[src/rtl/hazard_stall_ctrl.sv]
// hazard_stall_ctrl: central stall/flush controller for the 5-stage pipeline.
// Handles multi-cycle data-memory waits (req/ack), load-use bubbles and
// taken-branch flushes, and latches a sticky error on a memory timeout.
// Optional build macro HAZARD_PERF_CNT_EN adds two saturating 32-bit
// performance counters (memory-stall cycles and load-use bubbles).
//
// Outputs are combinational from the registered state and the current inputs,
// so every stall/flush takes effect in the cycle the hazard is seen. While
// rst is high all outputs are forced low.
module hazard_stall_ctrl #(
   parameter int REG_ADDR_W    = 5,
   parameter int BUBBLE_CYCLES = 1,   // 1..7
   parameter int MEM_TIMEOUT   = 15   // 1..255
) (
   input  logic                  clk,
   input  logic                  rst,
   input  logic [REG_ADDR_W-1:0] id_rs,
   input  logic [REG_ADDR_W-1:0] id_rt,
   input  logic                  id_uses_rt,
   input  logic                  ex_mem_read,
   input  logic [REG_ADDR_W-1:0] ex_rd,
   input  logic                  mem_req,
   input  logic                  mem_ack,
   input  logic                  branch_taken,
   output logic                  stall_if_id,
   output logic                  stall_id_ex,
   output logic                  stall_ex_mem,
   output logic                  stall_mem_wb,
   output logic                  flush_if_id,
   output logic                  flush_id_ex,
   output logic                  pc_hold,
   output logic                  mem_timeout_err,
   output logic [1:0]            ctrl_state
`ifdef HAZARD_PERF_CNT_EN
   ,
   output logic [31:0]           perf_mem_stall,
   output logic [31:0]           perf_lu_bubble
`endif
);

   typedef enum logic [1:0] {
      ST_RUN      = 2'b00,
      ST_LOAD_USE = 2'b01,
      ST_MEM_WAIT = 2'b10,
      ST_ERR      = 2'b11
   } state_t;

   state_t     state_q, state_d;
   logic [2:0] bubble_q, bubble_d;
   logic [7:0] wait_q, wait_d;

   logic lu_hit;
   logic memstall;
   logic run_hazards;
   logic s_all, s_bubble, s_flush, s_err;

   // Load-use hit: the load in EX writes a register the ID instruction reads.
   assign lu_hit = ex_mem_read && (ex_rd != '0) &&
                   ((ex_rd == id_rs) || (id_uses_rt && (ex_rd == id_rt)));

   // A memory access that is not completing this cycle stalls the whole pipe.
   assign memstall = (state_q == ST_MEM_WAIT) ? ~mem_ack :
                     ((state_q != ST_ERR) && mem_req && ~mem_ack);

   // Next-state and raw output decode; s_* select an output pattern.
   always_comb begin
      state_d     = state_q;
      bubble_d    = bubble_q;
      wait_d      = wait_q;
      run_hazards = 1'b0;
      s_all       = 1'b0;
      s_bubble    = 1'b0;
      s_flush     = 1'b0;
      s_err       = 1'b0;
      case (state_q)
         ST_RUN: begin
            if (memstall) begin
               s_all   = 1'b1;
               state_d = ST_MEM_WAIT;
               wait_d  = 8'd1;
            end else begin
               run_hazards = 1'b1;
            end
         end
         ST_LOAD_USE: begin
            if (memstall) begin
               // Memory wait wins; the remaining bubbles are dropped.
               s_all    = 1'b1;
               state_d  = ST_MEM_WAIT;
               wait_d   = 8'd1;
               bubble_d = 3'd0;
            end else begin
               s_bubble = 1'b1;
               if (bubble_q <= 3'd1) begin
                  state_d  = ST_RUN;
                  bubble_d = 3'd0;
               end else begin
                  bubble_d = bubble_q - 3'd1;
               end
            end
         end
         ST_MEM_WAIT: begin
            if (!mem_ack) begin
               s_all = 1'b1;
               if (wait_q == 8'(MEM_TIMEOUT)) begin
                  state_d = ST_ERR;
               end else begin
                  wait_d = wait_q + 8'd1;
               end
            end else begin
               // Pipe moves again this cycle; a branch or load-use that was
               // held behind the access is acted on now.
               state_d     = ST_RUN;
               wait_d      = 8'd0;
               run_hazards = 1'b1;
            end
         end
         default: begin
            s_all = 1'b1;
            s_err = 1'b1;
         end
      endcase

      if (run_hazards) begin
         if (branch_taken) begin
            s_flush = 1'b1;
         end else if (lu_hit) begin
            s_bubble = 1'b1;
            if (BUBBLE_CYCLES > 1) begin
               state_d  = ST_LOAD_USE;
               bubble_d = 3'(BUBBLE_CYCLES - 1);
            end
         end
      end
   end

   // Output drive, all forced low during reset.
   assign stall_if_id     = ~rst & (s_all | s_bubble);
   assign stall_id_ex     = ~rst & s_all;
   assign stall_ex_mem    = ~rst & s_all;
   assign stall_mem_wb    = ~rst & s_all;
   assign flush_if_id     = ~rst & s_flush;
   assign flush_id_ex     = ~rst & (s_flush | s_bubble);
   assign pc_hold         = ~rst & (s_all | s_bubble);
   assign mem_timeout_err = ~rst & s_err;
   assign ctrl_state      = rst ? 2'b00 : state_q;

   // State and counter registers with synchronous reset.
   always_ff @(posedge clk) begin
      if (rst) begin
         state_q  <= ST_RUN;
         bubble_q <= 3'd0;
         wait_q   <= 8'd0;
      end else begin
         state_q  <= state_d;
         bubble_q <= bubble_d;
         wait_q   <= wait_d;
      end
   end

`ifdef HAZARD_PERF_CNT_EN
   logic [31:0] perf_mem_q, perf_lu_q;

   // Saturating counters of memory-stall cycles and load-use bubbles.
   always_ff @(posedge clk) begin
      if (rst) begin
         perf_mem_q <= 32'd0;
         perf_lu_q  <= 32'd0;
      end else begin
         if (stall_mem_wb && (perf_mem_q != 32'hFFFF_FFFF)) begin
            perf_mem_q <= perf_mem_q + 32'd1;
         end
         if (flush_id_ex && !branch_taken && (perf_lu_q != 32'hFFFF_FFFF)) begin
            perf_lu_q <= perf_lu_q + 32'd1;
         end
      end
   end

   assign perf_mem_stall = perf_mem_q;
   assign perf_lu_bubble = perf_lu_q;
`endif

endmodule

[config.mk]
export PLATFORM = asap7
export DESIGN_NAME = hazard_stall_ctrl
export DESIGN_NICKNAME = d
export VERILOG_FILES = /design/src/rtl/hazard_stall_ctrl.sv
export SDC_FILE = /design/constraint.sdc
export NUM_CORES = 1
export LEC_CHECK = 0
export BUFFER_PORTS_ARGS = -buffer_cell BUFx2_ASAP7_75t_R
export CAP_MARGIN = 20
export CORE_MARGIN = 0.75
export CORE_UTILIZATION = 30
export CORNER = TC
export DETAILED_ROUTE_END_ITERATION = 16
export PLACE_DENSITY = 0.55
export SLEW_MARGIN = 10
export SYNTH_ARGS = -nofsm -noshare
export SYNTH_HDL_FRONTEND = slang
export SYNTH_SLANG_ARGS = --single-unit
[constraint.sdc]
# times in ps, capacitances in fF
create_clock -name clk -period 410 [get_ports clk]
set_input_delay 41 -clock clk [delete_from_list [all_inputs] [get_ports clk]]
set_output_delay 41 -clock clk [all_outputs]
set_load 2 [all_outputs]
==> impl_metrics.toml <==
[power_and_ir_drop]
peakVddDrop_mv = 1.13
p_per_area_nw_per_um2 = 5070
p_leak_uw = 0.0149

[routing]
first_pass_iters = 2
vias = 1066
wl_per_cell_um = 1.37
viasPerCell = 5.61
drc_errors = 0
detail-route-antenna-nets = 0
first_iter_violations = 8
totalWireLength_um = 261

[sta]
relSlewSlack_pct = 66.0
worst_pin_slew_ps = 109
fmax_mhz = 3020
period_share_pct = 80.8
fin_ws_ps = 78.5
setup_viol = 0
setup_tns_ps = 0
period_needed_ps = 331
whs_ps = 20.6
hold_viol = 0
grt_setup_unrepaired = "no"
skew_ps = 3.64
maxSlewViolCount = 0

[worst_setup_path]
path_buf_inv = 1
path_cells = "AND2x2, OA211x2, OR3x2, BUFx2"
cp-end-kind = "primary output"
crit_type = "register to primary output"
worstSetupStartpointType = "register"
cpPeakStageDelay_ps = 95
critical_path_arrival_ps = 290
critPathMaxFanout = 12
slowest_stage = "DFFHQNx1"
required_ps = 369
crit_family = "flip-flops"

[global_routing]
grt_pass1_vias = 1088
grtUsagem2_pct = 9.95
globalRoutem4Util_pct = 2.48
grt_usage_pct = 4.88
grt_start_max_net_pins = 13
m3_usage_pct = 9.44
grt_pass1_wl_um = 436
top_usage_layer = "M2"
grt.overflow.total = 0

[floorplan]
rows = 25
core_um2 = 45.9
die_area_um2 = 69.9
dieHeight_um = 8.36
initial_core_util_pct = 30.7
io_pins = 32
die_x_um = 8.36

[synth]
syn_nets = 133
synth_commonest_cells = "DFFHQNx1, INVx1, XNOR2x2"
seq_area_frac_synth_pct = 26.9
ys.flop_type = "DFFHQNx1"
synth_top_cell_area_share_pct = 26.9
synth-seq-cells = 13
async_flop_share_pct = 0
syn_avg_cell_area_um2 = 0.127
ys_top_cells_by_area = "DFFHQNx1, XNOR2x2, NOR2x1"
synth_most_common_cell = "DFFHQNx1"
netlist_area_um2 = 14.1
synth_top_area_cell = "DFFHQNx1"
netlist_instances = 111
synth.distinct_cells = 34
yosysWarningCount = 1

[clock_tree]
worstSkewPairLatency_ps = 43
cts-buffers-inserted = 3
clk_pin_slew_worst_paths_ps = 25
cts_setup_buffers = 0
cts_tree = "built"
cts.sinks = 13
h-tree-depth = 1
clockBufferDepth = 2
cts_resized = 0
root_buffer = "BUFx2"
cts_hold_buf = 0

[placed_design]
hpwl_um = 220
gp_congestion = 0.506
post-place-ws_ps = 129
io_buffer_count = 31

[cells_and_area]
area_growth_pct = 24.7
finish.utilization_pct = 38.3
drive_above_1_share_pct = 51.4
diodes = 0
ff_latch_area_um2 = 3.79
multi_input_area_um2 = 9.08
nets = 163
nFillCells = 235

[worst_hold_path]
hp-class = "input pin to register"

[run_status]
status = "complete, no violations"

[job]
cap_violations = 0
flip-flops by register name (all words and copies together) (netlist names):
register / flops
state_q: 2
bubble_q: 3
wait_q: 8
cells in the final DEF (no fill, tap or decap), types with 2 or more instances in the layout:
cell	count
AO21x1	4
NOR2x1	9
XNOR2x2	10
INVx1	12
NAND2x1	5
OAI21x1	4
BUFx2	34
OR4x1	2
OR2x2	2
OA21x2	4
AOI211x1	2
AO221x1	2
DFFHQNx1	13
OR3x1	2
AND5x1	3
OA211x2	6
AND2x2	5
OR3x2	2
AND3x1	4
through the flow:
stage          total power (uW)  area, um^2  std cells
2_1_floorplan              55.0        14.1        111
3_3_place_gp               60.0        17.2        186
3_5_place_dp               60.2        17.2        186
4_1_cts                    89.9        17.6        190
5_1_grt                    92.2        17.6        190
6_report                   89.3        17.6        190
metal layers:
metal  vias up  routed length, um
M1         442                  -
M2         561                102
M3          43                122
M4          20                 21
M5           0                 14
M6           0                  0
M7           -                  0
worst paths after layout:
check / start / end / slack, ps / cells after the start
worst min-delay path: rst / bubble_q[2] / 21 / 2
worst max-delay path: state_q[1] / stall_if_id / 79 / 4
worst max register to register: state_q[1] / wait_q[2] / 137 / 5
worst min register to register: bubble_q[2] / bubble_q[2] / 55 / 1
worst reg2reg max path: cells and delay by family (launching register included):
kind          cells  stage delay (ps)
simple gates      5              173
flops             1               99
kinds of logic (layout without fill, tap and decap cells):
kind of cell	count (synthesis)	count (layout)	share of synthesized area, %
xor+xnor	12	12	13.8
compound gates	27	27	22.7
buf+inv	19	48	8.78
flops	13	13	26.9
simple gates	40	40	27.8
layout make-up:
type,instances,area share [%]
clock buffers,4,2.40
inverters,13,3.31
multi-input cells,79,51.6
flip-flops and latches,13,21.5
well taps,50,8.28
repair buffers,31,12.8
report_power, final:
part / internal (uW) / switching [uW]
registers: 38.0 / 1.45
clock network: 17.7 / 13.1
logic: 10.8 / 8.16
No activity file was read; power rests on OpenSTA's default activity.
